`src/rtl/arm_mc_pkg.sv`:
```
// Shared types and encodings for the multicycle ARM control unit:
// FSM states, instruction-field codes, mux-select encodings and command decode.
package arm_mc_pkg;

  typedef enum logic [3:0] {
    S_FETCH, S_DECODE, S_MEMADR, S_MEMREAD, S_MEMWB, S_MEMWRITE,
    S_EXECR, S_EXECI, S_ALUWB, S_BRANCH, S_FAULT
  } state_t;

  localparam logic [1:0] ALU_ADD = 2'b00, ALU_SUB = 2'b01, ALU_AND = 2'b10, ALU_ORR = 2'b11;
  localparam logic [1:0] OP_DP = 2'b00, OP_MEM = 2'b01, OP_BR = 2'b10, OP_BAD = 2'b11;

  localparam logic [3:0] CMD_AND = 4'b0000, CMD_SUB = 4'b0010, CMD_ADD = 4'b0100;
  localparam logic [3:0] CMD_CMP = 4'b1010, CMD_ORR = 4'b1100;

  localparam logic [3:0] COND_EQ = 4'h0, COND_NE = 4'h1, COND_CS = 4'h2, COND_CC = 4'h3;
  localparam logic [3:0] COND_MI = 4'h4, COND_PL = 4'h5, COND_VS = 4'h6, COND_VC = 4'h7;
  localparam logic [3:0] COND_HI = 4'h8, COND_LS = 4'h9, COND_GE = 4'hA, COND_LT = 4'hB;
  localparam logic [3:0] COND_GT = 4'hC, COND_LE = 4'hD, COND_AL = 4'hE, COND_NV = 4'hF;

  localparam logic [1:0] RES_ALUOUT = 2'b00, RES_RDATA = 2'b01, RES_ALU = 2'b10;
  localparam logic [1:0] SRC_A_REG = 2'b00, SRC_A_PC = 2'b01, SRC_A_ALUOUT = 2'b10;
  localparam logic [1:0] SRC_B_REG = 2'b00, SRC_B_IMM = 2'b01, SRC_B_FOUR = 2'b10;

  typedef struct packed {
    logic       mem_req;
    logic       mem_write;
    logic       adr_src;
    logic       ir_write;
    logic       pc_write;
    logic       reg_write;
    logic [1:0] result_src;
    logic [1:0] alu_src_a;
    logic [1:0] alu_src_b;
    logic [1:0] imm_src;
    logic [1:0] reg_src;
    logic [1:0] alu_ctl;
    logic       fault;
  } ctl_t;

  typedef struct packed {
    logic       valid;
    logic [1:0] ctl;
    logic       cmp;
    logic       arith;  // command produces meaningful C and V
  } alu_dec_t;

  function automatic alu_dec_t decode_cmd(input logic [3:0] cmd);
    alu_dec_t d;
    d = '{valid: 1'b1, ctl: ALU_ADD, cmp: 1'b0, arith: 1'b1};
    case (cmd)
      CMD_ADD: d.ctl = ALU_ADD;
      CMD_SUB: d.ctl = ALU_SUB;
      CMD_AND: begin d.ctl = ALU_AND; d.arith = 1'b0; end
      CMD_ORR: begin d.ctl = ALU_ORR; d.arith = 1'b0; end
      CMD_CMP: begin d.ctl = ALU_SUB; d.cmp = 1'b1; end
      default: begin d.valid = 1'b0; d.arith = 1'b0; end
    endcase
    return d;
  endfunction

endpackage

```
`src/rtl/arm_cond_unit.sv`:
```
// ARM condition-code evaluation against an NZCV flag vector; code 1111 never passes.
module arm_cond_unit
  import arm_mc_pkg::*;
(
  input  logic [3:0] cond,
  input  logic [3:0] flags,
  output logic       cond_ok
);
  logic n, z, c, v;
  assign {n, z, c, v} = flags;

  always_comb begin
    cond_ok = 1'b0;
    case (cond)
      COND_EQ: cond_ok = z;
      COND_NE: cond_ok = !z;
      COND_CS: cond_ok = c;
      COND_CC: cond_ok = !c;
      COND_MI: cond_ok = n;
      COND_PL: cond_ok = !n;
      COND_VS: cond_ok = v;
      COND_VC: cond_ok = !v;
      COND_HI: cond_ok = c && !z;
      COND_LS: cond_ok = !c || z;
      COND_GE: cond_ok = (n == v);
      COND_LT: cond_ok = (n != v);
      COND_GT: cond_ok = !z && (n == v);
      COND_LE: cond_ok = z || (n != v);
      COND_AL: cond_ok = 1'b1;
      COND_NV: cond_ok = 1'b0;
      default: cond_ok = 1'b0;
    endcase
  end
endmodule

```
`src/rtl/arm_mc_controller.sv`:
```
// Multicycle ARM control FSM: sequences fetch/decode/execute over a shared memory
// port with a ready/request handshake, wait timeout, NZCV register and sticky fault.
module arm_mc_controller
  import arm_mc_pkg::*;
#(
  parameter int MAX_WAIT = 16,
  parameter int WAIT_W   = $clog2(MAX_WAIT + 1)
) (
  input  logic       clk,
  input  logic       reset_n,
  input  logic [3:0] cond,
  input  logic [1:0] op,
  input  logic [5:0] funct,
  input  logic [3:0] rd,
  input  logic [3:0] alu_flags,
  input  logic       mem_ready,
  output logic       mem_req,
  output logic       mem_write,
  output logic       adr_src,
  output logic       ir_write,
  output logic       pc_write,
  output logic       reg_write,
  output logic [1:0] result_src,
  output logic [1:0] alu_src_a,
  output logic [1:0] alu_src_b,
  output logic [1:0] imm_src,
  output logic [1:0] reg_src,
  output logic [1:0] alu_ctl,
  output logic [3:0] flags,
  output logic       fault
);
  localparam int CNT_W = (WAIT_W < 1) ? 1 : WAIT_W;

  state_t           state_reg, state_next;
  logic [3:0]       flags_reg;
  logic [CNT_W-1:0] wait_cnt_reg;
  logic             cond_ok;
  logic             rd_pc;
  alu_dec_t         dec;
  ctl_t             ctl_c, ctl;

  arm_cond_unit u_cond (.cond(cond), .flags(flags_reg), .cond_ok(cond_ok));

  assign dec   = decode_cmd(funct[4:1]);
  assign rd_pc = (rd == 4'd15);

  always_comb begin
    ctl_c         = '0;
    ctl_c.imm_src = op;
    ctl_c.reg_src = {op == OP_MEM, op == OP_BR};
    ctl_c.alu_ctl = ALU_ADD;
    state_next    = state_reg;
    case (state_reg)
      S_FETCH: begin
        ctl_c.mem_req    = 1'b1;
        ctl_c.alu_src_a  = SRC_A_PC;
        ctl_c.alu_src_b  = SRC_B_FOUR;
        ctl_c.result_src = RES_ALU;
        if (mem_ready) begin
          ctl_c.ir_write = 1'b1;
          ctl_c.pc_write = 1'b1;
          state_next     = S_DECODE;
        end
      end
      S_DECODE: begin
        ctl_c.alu_src_a = SRC_A_PC;
        ctl_c.alu_src_b = SRC_B_FOUR;
        case (op)
          OP_MEM:  state_next = S_MEMADR;
          OP_DP:   state_next = funct[5] ? S_EXECI : S_EXECR;
          OP_BR:   state_next = S_BRANCH;
          default: state_next = S_FAULT;
        endcase
      end
      S_MEMADR: begin
        ctl_c.alu_src_b = SRC_B_IMM;
        state_next      = funct[0] ? S_MEMREAD : S_MEMWRITE;
      end
      S_MEMREAD: begin
        ctl_c.mem_req = 1'b1;
        ctl_c.adr_src = 1'b1;
        if (mem_ready) state_next = S_MEMWB;
      end
      S_MEMWB: begin
        ctl_c.result_src = RES_RDATA;
        ctl_c.reg_write  = cond_ok;
        ctl_c.pc_write   = cond_ok && rd_pc;
        state_next       = S_FETCH;
      end
      S_MEMWRITE: begin
        // A failed condition skips the bus cycle entirely
        ctl_c.adr_src   = 1'b1;
        ctl_c.mem_req   = cond_ok;
        ctl_c.mem_write = cond_ok;
        if (!cond_ok || mem_ready) state_next = S_FETCH;
      end
      S_EXECR, S_EXECI: begin
        ctl_c.alu_src_b = (state_reg == S_EXECI) ? SRC_B_IMM : SRC_B_REG;
        ctl_c.alu_ctl   = dec.ctl;
        state_next      = dec.valid ? S_ALUWB : S_FAULT;
      end
      S_ALUWB: begin
        ctl_c.alu_ctl   = dec.ctl;
        ctl_c.reg_write = cond_ok && !dec.cmp;
        ctl_c.pc_write  = cond_ok && rd_pc && !dec.cmp;
        state_next      = S_FETCH;
      end
      S_BRANCH: begin
        ctl_c.alu_src_a  = SRC_A_ALUOUT;
        ctl_c.alu_src_b  = SRC_B_IMM;
        ctl_c.result_src = RES_ALU;
        ctl_c.pc_write   = cond_ok;
        state_next       = S_FETCH;
      end
      S_FAULT: begin
        ctl_c       = '0;
        ctl_c.fault = 1'b1;
      end
      default: state_next = S_FAULT;
    endcase
    // The cycle that would bring the wait count to MAX_WAIT is the last one tolerated
    if (MAX_WAIT != 0 && ctl_c.mem_req && !mem_ready && (int'(wait_cnt_reg) + 1 >= MAX_WAIT))
      state_next = S_FAULT;
  end

  always_ff @(posedge clk or negedge reset_n) begin
    if (!reset_n) begin
      state_reg    <= S_FETCH;
      flags_reg    <= '0;
      wait_cnt_reg <= '0;
    end else begin
      state_reg <= state_next;
      if (state_next != state_reg)
        wait_cnt_reg <= '0;
      else if (ctl_c.mem_req && !mem_ready)
        wait_cnt_reg <= wait_cnt_reg + CNT_W'(1);
      if (state_reg == S_ALUWB && cond_ok && (funct[0] || dec.cmp)) begin
        flags_reg[3:2] <= alu_flags[3:2];
        if (dec.arith) flags_reg[1:0] <= alu_flags[1:0];
      end
    end
  end

  assign ctl        = reset_n ? ctl_c : '0;
  assign mem_req    = ctl.mem_req;
  assign mem_write  = ctl.mem_write;
  assign adr_src    = ctl.adr_src;
  assign ir_write   = ctl.ir_write;
  assign pc_write   = ctl.pc_write;
  assign reg_write  = ctl.reg_write;
  assign result_src = ctl.result_src;
  assign alu_src_a  = ctl.alu_src_a;
  assign alu_src_b  = ctl.alu_src_b;
  assign imm_src    = ctl.imm_src;
  assign reg_src    = ctl.reg_src;
  assign alu_ctl    = ctl.alu_ctl;
  assign fault      = ctl.fault;
  assign flags      = flags_reg;

endmodule

```
`config.mk`:
```
export PLATFORM = ihp-sg13g2
export DESIGN_NAME = arm_mc_controller
export DESIGN_NICKNAME = d
export VERILOG_FILES = /design/src/rtl/arm_mc_pkg.sv /design/src/rtl/arm_cond_unit.sv /design/src/rtl/arm_mc_controller.sv
export SDC_FILE = /design/constraint.sdc
export NUM_CORES = 1
export LEC_CHECK = 0
export ABC_AREA = 1
export BUFFER_PORTS_ARGS = -buffer_cell sg13g2_buf_2
export CAP_MARGIN = 20
export CORE_MARGIN = 18
export CORE_UTILIZATION = 54
export CTS_BUF_LIST = sg13g2_buf_4 sg13g2_buf_8
export DETAILED_ROUTE_END_ITERATION = 10
export PLACE_DENSITY = 0.86
export SETUP_SLACK_MARGIN = 0.1
export SLEW_MARGIN = 20
export SYNTH_ARGS = -nofsm -noshare
export SYNTH_HDL_FRONTEND = slang
export SYNTH_SLANG_ARGS = --single-unit
export TNS_END_PERCENT = 5
```
`constraint.sdc`:
```
create_clock -name clk -period 1.4 [get_ports clk]
set_input_delay 0.14 -clock clk [delete_from_list [all_inputs] [get_ports clk]]
set_output_delay 0.14 -clock clk [all_outputs]
set_load 0.005 [all_outputs]
```
# Word level (Yosys, flattened, before mapping)
# Cells that the tools add are included.
# W data, S select, Z words.
[word_totals]
regBits = 13
input_bits = 23
output_inout_bits = 23
[classes]
n_eq_ne = 35
n_reduce_logical = 37
mux = 31
n_addsub = 2
order_cmp = 1
[op_table]
columns = ["op", "n"]
rows = [
  ["$eq A4 B4 Y1 const B", 14],
  ["$eq A4 B3 Y1 const B", 9],
  ["$pmux W4 S8", 1],
  ["$eq A4 B2 Y1 const B", 5],
  ["$mux W4", 5],
  ["$mux W19", 1],
  ["$pmux W1 S16", 1],
  ["$reduce_or A2 Y1", 7],
  ["$logic_not A4 Y1", 3],
  ["$pmux W2 S3", 2],
  ["$pmux W4 S3", 1],
  ["$mux W5", 2],
  ["$logic_and A1 B1 Y1", 9],
  ["$mux W1", 9],
  ["$reduce_or A3 Y1", 3],
  ["$eq A4 B1 Y1 const B", 2],
  ["$pmux W2 S2", 2],
  ["$logic_not A1 Y1", 7],
  ["$add A5 B1 Y6 const B", 1],
  ["$ge A6 B5 Y1 const B", 1],
  ["$mux W2", 3],
  ["$add A5 B1 Y5 const B", 1],
  ["$reduce_or A5 Y1", 1],
  ["$logic_or A1 B1 Y1", 4],
  ["other kinds (11)", 12],
]

# Logic depth before layout (Yosys ltp)
# Gate-level depths: netlist (run 1).
[depth]
ltp_word = 10
mapped_depth = 18
depth_no_buf = 18

# Modules after synthesis
# Synthesis (run 1) repeated with hierarchy kept, for this count alone.
[hier_totals]
cells_unflattened = 190
hier_area_um2 = 2170.0
[by_module_without_submodules]
columns = ["module", "seq_area_each_um2", "instances", "area_per_inst_um2", "cells_per_inst"]
rows = [
  ["arm_mc_controller", 636.9, 1, 1845.2, 152],
  ["arm_cond_unit", 0.0, 1, 324.8, 38],
]

# Worst setup path before layout (run 1)
# No wires, ideal clock.
[synth_path]
path_kind = "reg-to-reg"
startpoint = "register flags_reg[3], in the netlist flags[3]"
endpoint = "register wait_cnt_reg[1]"
synth_period_minus_slack_ns = 1.298
path_buffers = 0
arrival_time_ns = 1.170
path_slack_ns = 0.102
setup_time_ns = 0.127
path_stages_with_launch = 16
cell_sequence = "dfrbpq_1 -> xor2_1 -> nand2_2 -> nand3_1 -> nand2_1 -> nand3_1 -> nand2_2 -> nand2_2 -> nand2_2 -> nand2_2 -> nand2_2 -> nand2_1 -> nand2_2 -> nor2b_2 -> nand2_2 -> nor3_2"
[synth_between]
elab_chain_len = 10
word_cells_on_any_way = 17
cone_classes = "3 x eq/ne; 6 x mux; 8 x reduce/logical"
[synth_lines]
columns = ["element", "line", "source"]
rows = [
  ["from (decl)", "arm_mc_controller.sv:35", "logic [3:0] flags_reg;"],
  ["from (signal assigned)", "arm_mc_controller.sv:138", "flags_reg[3:2] <= alu_flags[3:2];"],
  ["$ne A1 B1 Y1 / $eq A1 B1 Y1 (equally long branches)", "--", ""],
  ["$logic_or A1 B1 Y1 / $logic_and A1 B1 Y1 (equally long branches)", "arm_cond_unit.sv:28, arm_cond_unit.sv:27", ""],
  ["$pmux W1 S16 (*)", "arm_cond_unit.sv:14", "case (cond)"],
  ["$logic_not A1 Y1", "arm_mc_controller.sv:95", "if (!cond_ok || mem_ready) state_next = S_FETCH;"],
  ["$logic_or A1 B1 Y1", "arm_mc_controller.sv:95", ""],
  ["$mux W4", "arm_mc_controller.sv:95", ""],
  ["$pmux W4 S8", "arm_mc_controller.sv:53", "case (state_reg)"],
  ["$mux W4", "arm_mc_controller.sv:122", "if (MAX_WAIT != 0 && ctl_c.mem_req && !mem_ready && (int'(wait_cnt_reg) + 1 >= MAX_WAIT))"],
  ["$ne A4 B4 Y1", "arm_mc_controller.sv:133", "if (state_next != state_reg)"],
  ["$mux W5 / $reduce_bool A2 Y1 (equally long branches)", "--", ""],
  ["to (signal assigned)", "arm_mc_controller.sv:136", "wait_cnt_reg <= wait_cnt_reg + CNT_W'(1);"],
  ["to (decl)", "arm_mc_controller.sv:36", "logic [CNT_W-1:0] wait_cnt_reg;"],
]
# Mark *: on every way between the ends. The rest lies on a longest branch, timed or not.
# A chain may end at the register's enable or synchronous reset.

# Final worst setup path (run 1)
[layout_path]
startpoint = "register flags_reg[3], in the netlist flags[3]"
endpoint = "output port pc_write"
[layout_between]
elab_chain_len = 7
word_cells_on_any_way = 10
cone_classes = "2 x eq/ne; 3 x mux; 5 x reduce/logical"
[layout_lines]
columns = ["element", "line", "source"]
rows = [
  ["$ne A1 B1 Y1 / $eq A1 B1 Y1 (equally long branches)", "--", ""],
  ["$logic_or A1 B1 Y1 / $logic_and A1 B1 Y1 (equally long branches)", "arm_cond_unit.sv:28, arm_cond_unit.sv:27", ""],
  ["$pmux W1 S16 (*)", "arm_cond_unit.sv:14", ""],
  ["$logic_and A1 B1 Y1", "arm_mc_controller.sv:87, arm_mc_controller.sv:105", ""],
  ["$logic_and A1 B1 Y1", "arm_mc_controller.sv:105", "ctl_c.pc_write = cond_ok && rd_pc && !dec.cmp;"],
  ["$pmux W1 S4 (*)", "arm_mc_controller.sv:53", ""],
  ["$mux W19 (*)", "arm_mc_controller.sv:144", "assign ctl = reset_n ? ctl_c : '0;"],
  ["to (decl)", "arm_mc_controller.sv:21", "output logic pc_write,"],
]
# Marked as above.

==> impl_results.md, run 1 <==
- Status: finished, final reports clean
- Die Footprint: 0.0101 mm^2
- CP Max Fanout: 5
- DR WL Metal4: 141 um
- Final cell count without fillers: 254
- Initial DRC Count: 99
- Largest net degree at the start of global routing: 9
- Wire per inst: 19.1 um
- Min cycle time layout: 1380 ps
- Antenna violations before repair: 0
- CTS buffer count: 3
- H-tree depth: 1
- CP Launch Type: register
- Port bufs: 45
- Post-cts hold buffer count: 0
- Max-slew violations: 0
- Clock Tree Root: buf_4
- Unrepaired setup endpoints after global routing: yes
- RR Startpoint: flags[0]
- WL final: 4850 um
- Maximum vdd ir drop: 7.61 mV
- Synth Register Bits: 13
- Placed instance count: 246
- Metal3 wire len: 2090 um
- Tightest Pin Transition: 301 ps
- Max reg flops: 5
- Hold path startpoint: alu_flags[1]
- Critical Path Sink Type: primary output
- CP Data Required Time: 1260 ps
- Max-slew headroom: 88.0%
- IO Pins: 46
- Worst skew pair latency: 170 ps
- First-pass GRT wire length: 7980 um
- DIE WIDTH: 100 um
- Sequential area share after synthesis: 28.5%
- Cell Rows: 16
- Clock-pin slew on the worst setup and hold paths: 50 ps
- Worst Setup SP: flags[3]
- DPL Wire Length: 4160 um
- Share of cells above drive strength 1: 35.4%
- DRT antenna net count: 0
- Fillers: 211
- Top cells by area, synth: dfrbpq_1 (29%), nand2_2 (11%), nor2_1 (8.1%)
- Max Root-Sink Buffers: 2
- Netlist cell types: 29
- Crit path DAT: 1240 ps
- Pre-CTS WS: -14.8 ps
- Max Used Layer: Metal4
- Placer Congestion: 0.514
- Total track usage: 7.01%
- Yosys top cell by area: dfrbpq_1
- Leak Pwr: 78.9 nW
- Initial DRT Pass Iterations: 4
- Setup TNS: 0 ps
- Residual DRC count: 0
- Starting Density: 57.8%
- Mapped Area: 0.00223 mm^2
- Drt via density: 5.33
- Tcrit/Tclk final: 98.2%
- Worst Hold Class: in -> reg
- Final #Nets: 278
- Cell Pwr Density: 696 mW/mm^2
- Synth warn: 1
- Final Hold Viols: 0
- Num tapcells: 0
- Syn Nets: 216
- Fmax: 727 MHz
- Core Area: 0.00386 mm^2
- Ys flop type: dfrbpq_1
- Vias: 1353
- Avg Inst Size Synth: 11.6 um^2
- Number of antenna diodes: 0
- Metal2 WL: 2620 um
- Final setup viols: 0
- Worst r2r path cells: 15
- Remaining Overflow, GRT: 0
- Clock sink count: 13
- Max_cap viols: 0
- Post-synthesis cell count: 193
- Vias in the first global route: 1388
- R2r setup slk: 20 ps
- Worst r2r dst: wait_cnt_reg[2]
- Max-fanout violation count: 0
- Die Y: 100 um
- Layout Skew: 0.283 ps
- CP endpoint: pc_write
- Layout area overhead: 25.1%
- Crit Path Class: reg -> out
- Post-route setup slack: 24.8 ps
- Post-synth top area share: 28.5%
- CTS tree: done
[per-stage QoR]
stage	power [W]	cell area [um^2]	utilization, %	hold slack, ps
2_1_floorplan	0.00145	2230	-	237
3_3_place_gp	0.00175	2700	69.9	270
3_5_place_dp	0.00176	2700	69.9	276
4_1_cts	0.00193	2780	71.9	140
5_1_grt	0.00210	2790	72.4	147
6_report	0.00195	2790	72.4	142
[worst max-delay path, cell delays in order (launching register included)]
cell and delay, ps:
dfrbpq_2 220, xor2_1 130, nand2_1 50, nand3_1 80
nand2_1 50, nand3_1 90, nand2_2 70, buf_2 90
and3_1 120, nand2b_1 60, nand2_1 30, buf_2 70
[power breakdown]
| group | internal, W | switching [W] | total, W |
|---|---|---|---|
| clock network | 0.0000812 | 0.0000781 | 0.000159 |
| registers | 0.000684 | 0.0000875 | 0.000771 |
| logic | 0.000442 | 0.000573 | 0.00101 |
| total | 0.00121 | 0.000738 | 0.00195 |
[what timing repair did]
action                                  in CTS  in global routing
endpoints found under the setup margin      14                 19
gates cloned                                 0                  0
setup buffers                                3                  1
pin swaps                                    5                  2
resized for setup                            3                  2
hold endpoints to repair                     0                  0
[Yosys cell counts (2+ instances only)]
master     n
mux2_1     2
dfrbpq_1  13
nor2_1    25
nor2_2     2
nand4_1    2
inv_1     32
xnor2_1    2
nand2_2   23
nor3_1     9
nand3_1   11
a21o_1     2
inv_2      2
a21oi_1   15
xor2_1     2
nand2_1   22
nor2b_1    3
o21ai_1    7
buf_1      2
nor3_2     5
and2_1     3
[worst min path at each step]
stage | endpoint | cells after the start | slack [ps]
after floorplan | flags[0] | 0 | 240
after global placement | wait_cnt_reg[4] | 2 | 270
after detailed placement | wait_cnt_reg[4] | 2 | 280
after CTS | flags[1] | 3 | 140
after global routing | flags[2] | 3 | 150
final | flags[1] | 3 | 140
[kinds of logic (layout without fill, tap and decap cells)]
group | after synthesis | after routing | synth area share (%)
and+or+nand+nor | 111 | 111 | 46.3
buffers and inverters | 37 | 98 | 9.59
AOI/OAI and AO/OA | 26 | 26 | 11.4
DFF | 13 | 13 | 28.5
xor gates and xnor gates | 4 | 4 | 2.60
muxes | 2 | 2 | 1.62
[metal layers]
metal / global-route usage, % / up-vias
Metal2: 18.2 / 574
Metal1: - / 746
Metal3: 10.7 / 33
Metal4: 0 / 0
Metal5: 0 / -
[area by class of cell]
cell class / count / area (um^2) / share of cell area (%)
multi-input cells: 143 / 1390 / 49.9
flip-flops and latches: 13 / 640 / 22.9
repair buffers: 59 / 512 / 18.3
inverters: 35 / 200 / 7.14
clock buffers: 3 / 43.5 / 1.56
clock inverters: 1 / 5.44 / 0.195
[placed cells by master (no fill, tap or decap)]
master,instances
nand2_2,23
nor2_1,24
nor2b_1,3
nor4_1,1
a21oi_2,1
nand3_1,11
inv_4,1
a221oi_1,1
a21oi_1,15
xor2_1,2
xnor2_1,2
dfrbpq_1,11
nand2b_2,1
o21ai_1,7
nor4_2,1
a21o_1,2
mux2_1,2
nand2b_1,1
nor2_2,3
buf_2,46
dfrbpq_2,2
inv_1,33
inv_2,2
buf_1,13
and3_1,1
nor3_2,6
nor3_1,8
nand2_1,22
nand4_1,2
and2_1,3
buf_4,3
nor2b_2,1
Note: power is estimated with default switching activity, not from simulation.
==> run 2: changes to the inputs <==
==> constraint.sdc (replaced) <==
create_clock -name clk -period 1.4 [get_ports clk]
set_input_delay 0.07 -clock clk [delete_from_list [all_inputs] [get_ports clk]]
set_output_delay 0.07 -clock clk [all_outputs]
set_load 0.005 [all_outputs]
==> run 2 against run 1 <==
The run now ends with negative setup slack unresolved; worst hold slack worse by 65 ps; non-clock buffer count up 4; clock skew up 0.61 ps; register-to-register slack worse by 40 ps; critical path depth up 4; global-route usage up 0.31 points; critical endpoint is now wait_cnt_reg[1].
==> impl_results.md, run 2 (synthesized netlist as in run 1, its figures left out) <==
- Share of cells above drive strength 1: 38.4% (+2.9 points)
- Crit path DAT: 1460 ps (+220 ps)
- Number of antenna diodes: 0 (unchanged)
- Tcrit/Tclk final: 101% (+3.1 points)
- Max Root-Sink Buffers: 2 (unchanged)
- Tightest Pin Transition: 189 ps (-112 ps)
- Most frequent cells in the layout: buf_2 (47), inv_1 (33), nand2_2 (25), nor2_1 (21), nand2_1 (20)
- DR WL Metal4: 322 um (+130%)
- Port bufs: 45 (unchanged)
- DRT antenna net count: 0 (unchanged)
- Clock-pin slew on the worst setup and hold paths: 50 ps (about the same)
- Worst r2r path cells: 15 (unchanged)
- CTS tree: done
- Max incr delay on CP: 230 ps (about the same)
- Placed instance count: 244 (-0.81%)
- Most common cell after layout, fill and taps aside: buf_2
- Area of the multi-input gates: 0.00142 mm^2 (+2.2%)
- Die Footprint: 0.0101 mm^2 (unchanged)
- Vias: 1439 (+6.4%)
- WL final: 5410 um (+11%)
- DIE WIDTH: 100 um (unchanged)
- Worst path buffer plus inverter count: 0 (-2)
- CP Launch Type: register
- Max-slew headroom: 92.5% (+4.5 points)
- Post-route setup slack: -18.5 ps (-43.3 ps)
- Worst Hold Class: in -> reg
- IO Pins: 46 (unchanged)
- Initial DRT Pass Iterations: 4 (unchanged)
- Cell Pwr Density: 716 mW/mm^2 (+2.8%)
- Max-slew violations: 0 (unchanged)
- Placer Congestion: 0.512 (-0.29%)
- Final setup viols: 1 (+1)
- Worst skew pair latency: 170 ps (about the same)
- Core Area: 0.00386 mm^2 (unchanged)
- Drt via density: 5.58 (+4.7%)
- Initial DRC Count: 161 (+63%)
- Post-cts hold buffer count: 0 (unchanged)
- Clock Tree Root: buf_4
- Wire per inst: 21.0 um (+9.7%)
- Largest net degree at the start of global routing: 9 (unchanged)
- Status: complete, but fails checks
- Starting Density: 57.8% (unchanged)
- Hold Crit Depth: 3 (unchanged)
- Die Y: 100 um (unchanged)
- Max_cap viols: 0 (unchanged)
- Num tapcells: 0 (unchanged)
- Sequential cell area: 642 um^2 (+0.28%)
- Metal2 WL: 2870 um (+9.5%)
- Max reg flops: 5 (unchanged)
- Crit path cell chain: xor2_1, nand2_2, nand3_1, nand2_1, nand3_1, nand2_2, nand2_2, nand2_2, nand2_2, nand2_2, nand2_2, nand2_2, nor2_2, nand2_2, nor3_2
- Final #Nets: 282 (+1.4%)
- CP most frequent cell: nand2_2
- Clock sink count: 13 (unchanged)
- Final cell count without fillers: 258 (+1.6%)
- Critical Path Sink Type: register
- Critical-path top delay cell: dfrbpq_2
- Total track usage: 7.32% (+0.31 points)
- Residual DRC count: 0 (unchanged)
- Fmax: 705 MHz (-3.1%)
- Final Hold Viols: 0 (unchanged)
- Crit Path Class: reg -> reg
- R2r setup slk: -20 ps (-40 ps)
- CP Data Required Time: 1440 ps (+180 ps)
- Cell Rows: 16 (unchanged)
- Cell family with most CP delay: simple AND/OR/NAND/NOR gates
- Maximum vdd ir drop: 8.11 mV (+6.6%)
- Layout area overhead: 27.9%
- Power, Total: 0.00204 W (+5.1%)
- H-tree depth: 1 (unchanged)
- CP Max Fanout: 6 (+1)
- CTS buffer count: 3 (unchanged)
- Metal3 wire len: 2210 um (+6.0%)
- Layout Skew: 0.891 ps (+0.608 ps)
- Remaining Overflow, GRT: 0 (unchanged)
- Unrepaired setup endpoints after global routing: yes
- Leak Pwr: 78.5 nW (-0.47%)
- Critical path depth: 15 (+4)
- Vias in the first global route: 1349 (-2.8%)
- Max-fanout violation count: 0 (unchanged)
- Fillers: 204 (-3.3%)
- DPL Wire Length: 4310 um (+3.6%)
- Failing checks: negative setup slack
- First-pass GRT wire length: 7980 um (about the same)
- Antenna violations before repair: 0 (unchanged)
- Min cycle time layout: 1420 ps (+43.3 ps)
==> run 2: area by class of cell <==
class	count	share of cell area [%]
repair buffers	63	19.0
inverters	35	6.98
clock buffers	3	1.52
flip-flops and latches	13	22.5
multi-input cells	143	49.8
clock inverters	1	0.190
==> run 2: metal layers <==
metal	vias up	global-route usage, %	part of all wire (%)
Metal1	755	-	-
Metal2	618	19.4	53
Metal3	66	10.9	41
Metal4	0	0	6.0
Metal5	-	0	0
==> run 2: what timing repair did <==
action                     4_1_cts  5_1_grt
pin swaps                        7        9
setup endpoints to repair        5       18
setup buffers                    6        4
gates resized for setup          6        8
==> run 2: worst register-to-register path: cells and delay by family, from the launching register on <==
family                    cells  stage delay [ps]
DFF                           1              230
xor gates and xnor gates      1              150
and+or+nand+nor              14              900
==> run 2: power breakdown <==
part	internal, W	switching [W]
clock network	0.0000811	0.0000759
registers	0.000686	0.0000881
logic	0.000474	0.000639
total	0.00124	0.000803
==> run 2: final timing paths <==
| path | from | endpoint |
|---|---|---|
| max | flags[0] | wait_cnt_reg[1] |
| min | alu_flags[1] | flags[1] |
| max reg2reg | flags[0] | wait_cnt_reg[1] |
| min reg2reg | wait_cnt_reg[4] | wait_cnt_reg[4] |
| max in group asynchronous | reset_n | state_reg[0] |
| min in group asynchronous | reset_n | wait_cnt_reg[0] |
==> run 2: per-stage QoR <==
stage,setup slack (ps),setup TNS (ps),hold slack (ps),area (um^2),util (%)
after floorplan,102,0,167,2230,-
after global placement,45.9,0,252,2690,69.5
after detailed placement,-40.8,-86.9,258,2690,69.5
after CTS,-3.97,-3.97,75.2,2800,72.5
after global routing,-161,-664,75.3,2860,74.0
final,-18.5,-18.5,77.0,2860,74.0
==> run 3: changes to the inputs <==
--- a/config.mk
+++ b/config.mk
@@ -7,12 +7,14 @@
 export LEC_CHECK = 0
 export ABC_AREA = 1
 export BUFFER_PORTS_ARGS = -buffer_cell sg13g2_buf_2
-export CAP_MARGIN = 20
+export CAP_MARGIN = 15
+export CELL_PAD_IN_SITES_DETAIL_PLACEMENT = 0
+export CELL_PAD_IN_SITES_GLOBAL_PLACEMENT = 2
 export CORE_MARGIN = 18
-export CORE_UTILIZATION = 54
+export CORE_UTILIZATION = 30
 export CTS_BUF_LIST = sg13g2_buf_4 sg13g2_buf_8
 export DETAILED_ROUTE_END_ITERATION = 10
-export PLACE_DENSITY = 0.86
+export PLACE_DENSITY = 0.85
 export SETUP_SLACK_MARGIN = 0.1
 export SLEW_MARGIN = 20
 export SYNTH_ARGS = -nofsm -noshare
==> run 3 against run 2 <==
The flow now finishes without violations; combinational power is 6% lower; first-iteration DRC count is 59% lower; sequential cell count stayed put; via count is 7.0% lower; worst hold slack worse by 1.8 ps; worst setup slack better by 28 ps; clock-buffer cell count stayed put; cell area is 1.4% lower; final cell count is 0.39% lower; non-clock buffer count is 1 lower; die area is 49% higher; highest routed layer unchanged.
==> impl_results.md, run 3 (synthesized netlist as in run 1, its figures left out) <==
- Status: finished, final reports clean
- Clock sink count: 13 (unchanged)
- Hold endpoint: flags[1]
- Max reg flops: 5 (unchanged)
- Cell Rows: 22 (+6)
- Max incr delay on CP: 220 ps (about the same)
- WL final: 5200 um (-3.9%)
- Initial DRC Count: 66 (-59%)
- Max_cap viols: 0 (unchanged)
- Fillers: 502 (+150%)
- Min cycle time layout: 1390 ps (-28.0 ps)
- RR Startpoint: flags[0]
- Tightest Pin Transition: 245 ps (+55.9 ps)
- Maximum vdd ir drop: 3.61 mV (-55%)
- Critical-path top delay cell: dfrbpq_2
- Vias in the first global route: 1414 (+4.8%)
- DIE WIDTH: 122 um (+22%)
- Fmax: 719 MHz (+2.0%)
- Worst r2r dst: wait_cnt_reg[1]
- Setup TNS: 0 ps (+18.5 ps)
- Max Root-Sink Buffers: 2 (unchanged)
- Starting Density: 31.3% (-27 points)
- Die Y: 122 um (+22%)
- Final cell count without fillers: 257 (-0.39%)
- Antenna violations before repair: 0 (unchanged)
- Max-slew headroom: 90.2% (-2.2 points)
- Hold path startpoint: alu_flags[1]
- DPL Wire Length: 4500 um (+4.6%)
- CP Launch Type: register
- Crit path cell chain: xor2_1, nand2_1, nand3_1, nand2_1, nand3_1, nand2_2, nand2_2, nand2_2, nand2_2, nand2_2, nand2_2, nand2_2, nor2b_2, nand2_2, nor3_2
- Critical Path Sink Type: register
- Layout Skew: 0.552 ps (-0.339 ps)
- Most common cell after layout, fill and taps aside: buf_2
- Unrepaired setup endpoints after global routing: yes
- Worst skew pair latency: 170 ps (about the same)
- Design Area, Final: 0.00282 mm^2 (-1.4%)
- Worst r2r path cells: 15 (unchanged)
- Hold Crit Depth: 3 (unchanged)
- CP Data Required Time: 1450 ps (about the same)
- CTS buffer count: 3 (unchanged)
- Placer Congestion: 0.507 (-0.98%)
- Num tapcells: 0 (unchanged)
- Pre-CTS WS: -28.2 ps (+12.7 ps)
- CP Max Fanout: 6 (unchanged)
- Wire per inst: 20.2 um (-3.5%)
- Placed instance count: 252 (+3.3%)
- H-tree depth: 1 (unchanged)
- Vias: 1338 (-7.0%)
- DP Area: 0.00275 mm^2 (+2.2%)
- Residual DRC count: 0 (unchanged)
- Die Footprint: 0.0150 mm^2 (+49%)
- Drt via density: 5.21 (-6.7%)
- Layout area overhead: 26.2%
- Worst path buffer plus inverter count: 0 (unchanged)
- R2r setup slk: 9 ps (+30 ps)
- CTS tree: done
- Cell Pwr Density: 697 mW/mm^2 (-2.6%)
- Clock Tree Root: buf_4
- Post-route setup slack: 9.49 ps (+28.0 ps)
- Crit path DAT: 1440 ps (-20 ps)
- Largest net degree at the start of global routing: 9 (unchanged)
- Initial DRT Pass Iterations: 3 (-1)
- Crit Path Class: reg -> reg
- Leak Pwr: 276 nW (+250%)
- Tcrit/Tclk final: 99.3% (-2.0 points)
- Port bufs: 45 (unchanged)
- Most frequent cells in the layout: buf_2 (47), inv_1 (33), nor2_1 (25), nand2_2 (24), nand2_1 (21)
- CP most frequent cell: nand2_2
- Power, Total: 0.00196 W (-4.0%)
- Remaining Overflow, GRT: 0 (unchanged)
- Max-fanout violation count: 0 (unchanged)
- Core Area: 0.00715 mm^2 (+85%)
- IO Pins: 46 (unchanged)
- First-pass GRT wire length: 8310 um (+4.1%)
- Cell family with most CP delay: simple AND/OR/NAND/NOR gates
- Total track usage: 4.94% (-2.4 points)
- Final #Nets: 281 (-0.35%)
- Clock-pin slew on the worst setup and hold paths: 50 ps (about the same)
- Share of cells above drive strength 1: 35.4% (-3.0 points)
- Final Hold Viols: 0 (unchanged)
- Worst Hold Class: in -> reg
- Final setup viols: 0 (-1)
- Number of antenna diodes: 0 (unchanged)
- Max-slew violations: 0 (unchanged)
- DRT antenna net count: 0 (unchanged)
[run 3: cell types whose count changed in the layout (fill, tap and decap cells not counted)]
cell and delta:
nor2_1 +4, nor2_2 -4, a21oi_1 +1, a21oi_2 -1
buf_1 -1, dfrbpq_1 +1, dfrbpq_2 -1, nand2_1 +1
nand2_2 -1, nor3_1 +1, nor3_2 -1
[run 3: worst max path at each step]
stage                        start               to  slack [ps]  cells past startpoint
after floorplan           flags[3]  wait_cnt_reg[1]         100                     15
after global placement    flags[0]  wait_cnt_reg[1]         0.3                     13
after detailed placement  flags[0]  wait_cnt_reg[1]         -30                     15
after CTS                 flags[0]  wait_cnt_reg[1]          -9                     14
after global routing      flags[0]  wait_cnt_reg[2]        -130                     14
final                     flags[0]  wait_cnt_reg[1]           9                     15
[run 3: timing repair]
| action | 4_1_cts | 5_1_grt |
|---|---|---|
| setup buffers | 1 | 0 |
| hold buffers | 0 | 0 |
| pin swaps | 4 | 0 |
| gates resized for setup | 3 | 2 |
| endpoints found under the setup margin | 7 | 12 |
[run 3: metrics by stage]
| stage | hold WS (ps) | util, % |
|---|---|---|
| after floorplan | 167 | - |
| after global placement | 252 | 38.4 |
| after detailed placement | 250 | 38.4 |
| after CTS | 67.3 | 39.3 |
| after global routing | 61.5 | 39.4 |
| final | 75.2 | 39.4 |
[run 3: area by class of cell]
class | instances | area [um^2] | area share (%)
Inverter | 35 | 200 | 7.08
Multi-Input combinational cell | 143 | 1390 | 49.5
Clock buffer | 3 | 43.5 | 1.55
Timing Repair Buffer | 62 | 535 | 19.0
Sequential cell | 13 | 640 | 22.7
Clock inverter | 1 | 5.44 | 0.193
[run 3: worst register-to-register path, delay by kind of cell (launching register included)]
family	cells	stage delay, ps
AND/OR/NAND/NOR	14	890
flip-flops	1	220
XOR/XNOR	1	150
[run 3: power by group]
part / internal, W / switching, W
clock: 0.0000813 / 0.0000800
sequential: 0.000683 / 0.0000778
combinational: 0.000460 / 0.000580
[run 3: metal layers]
| layer | share of wire [%] | GRT usage [%] | routed length (um) |
|---|---|---|---|
| Metal2 | 54 | 11.9 | 2830 |
| Metal3 | 45 | 8.22 | 2330 |
| Metal4 | 0.81 | 0 | 42 |
| Metal5 | 0 | 0 | 0 |
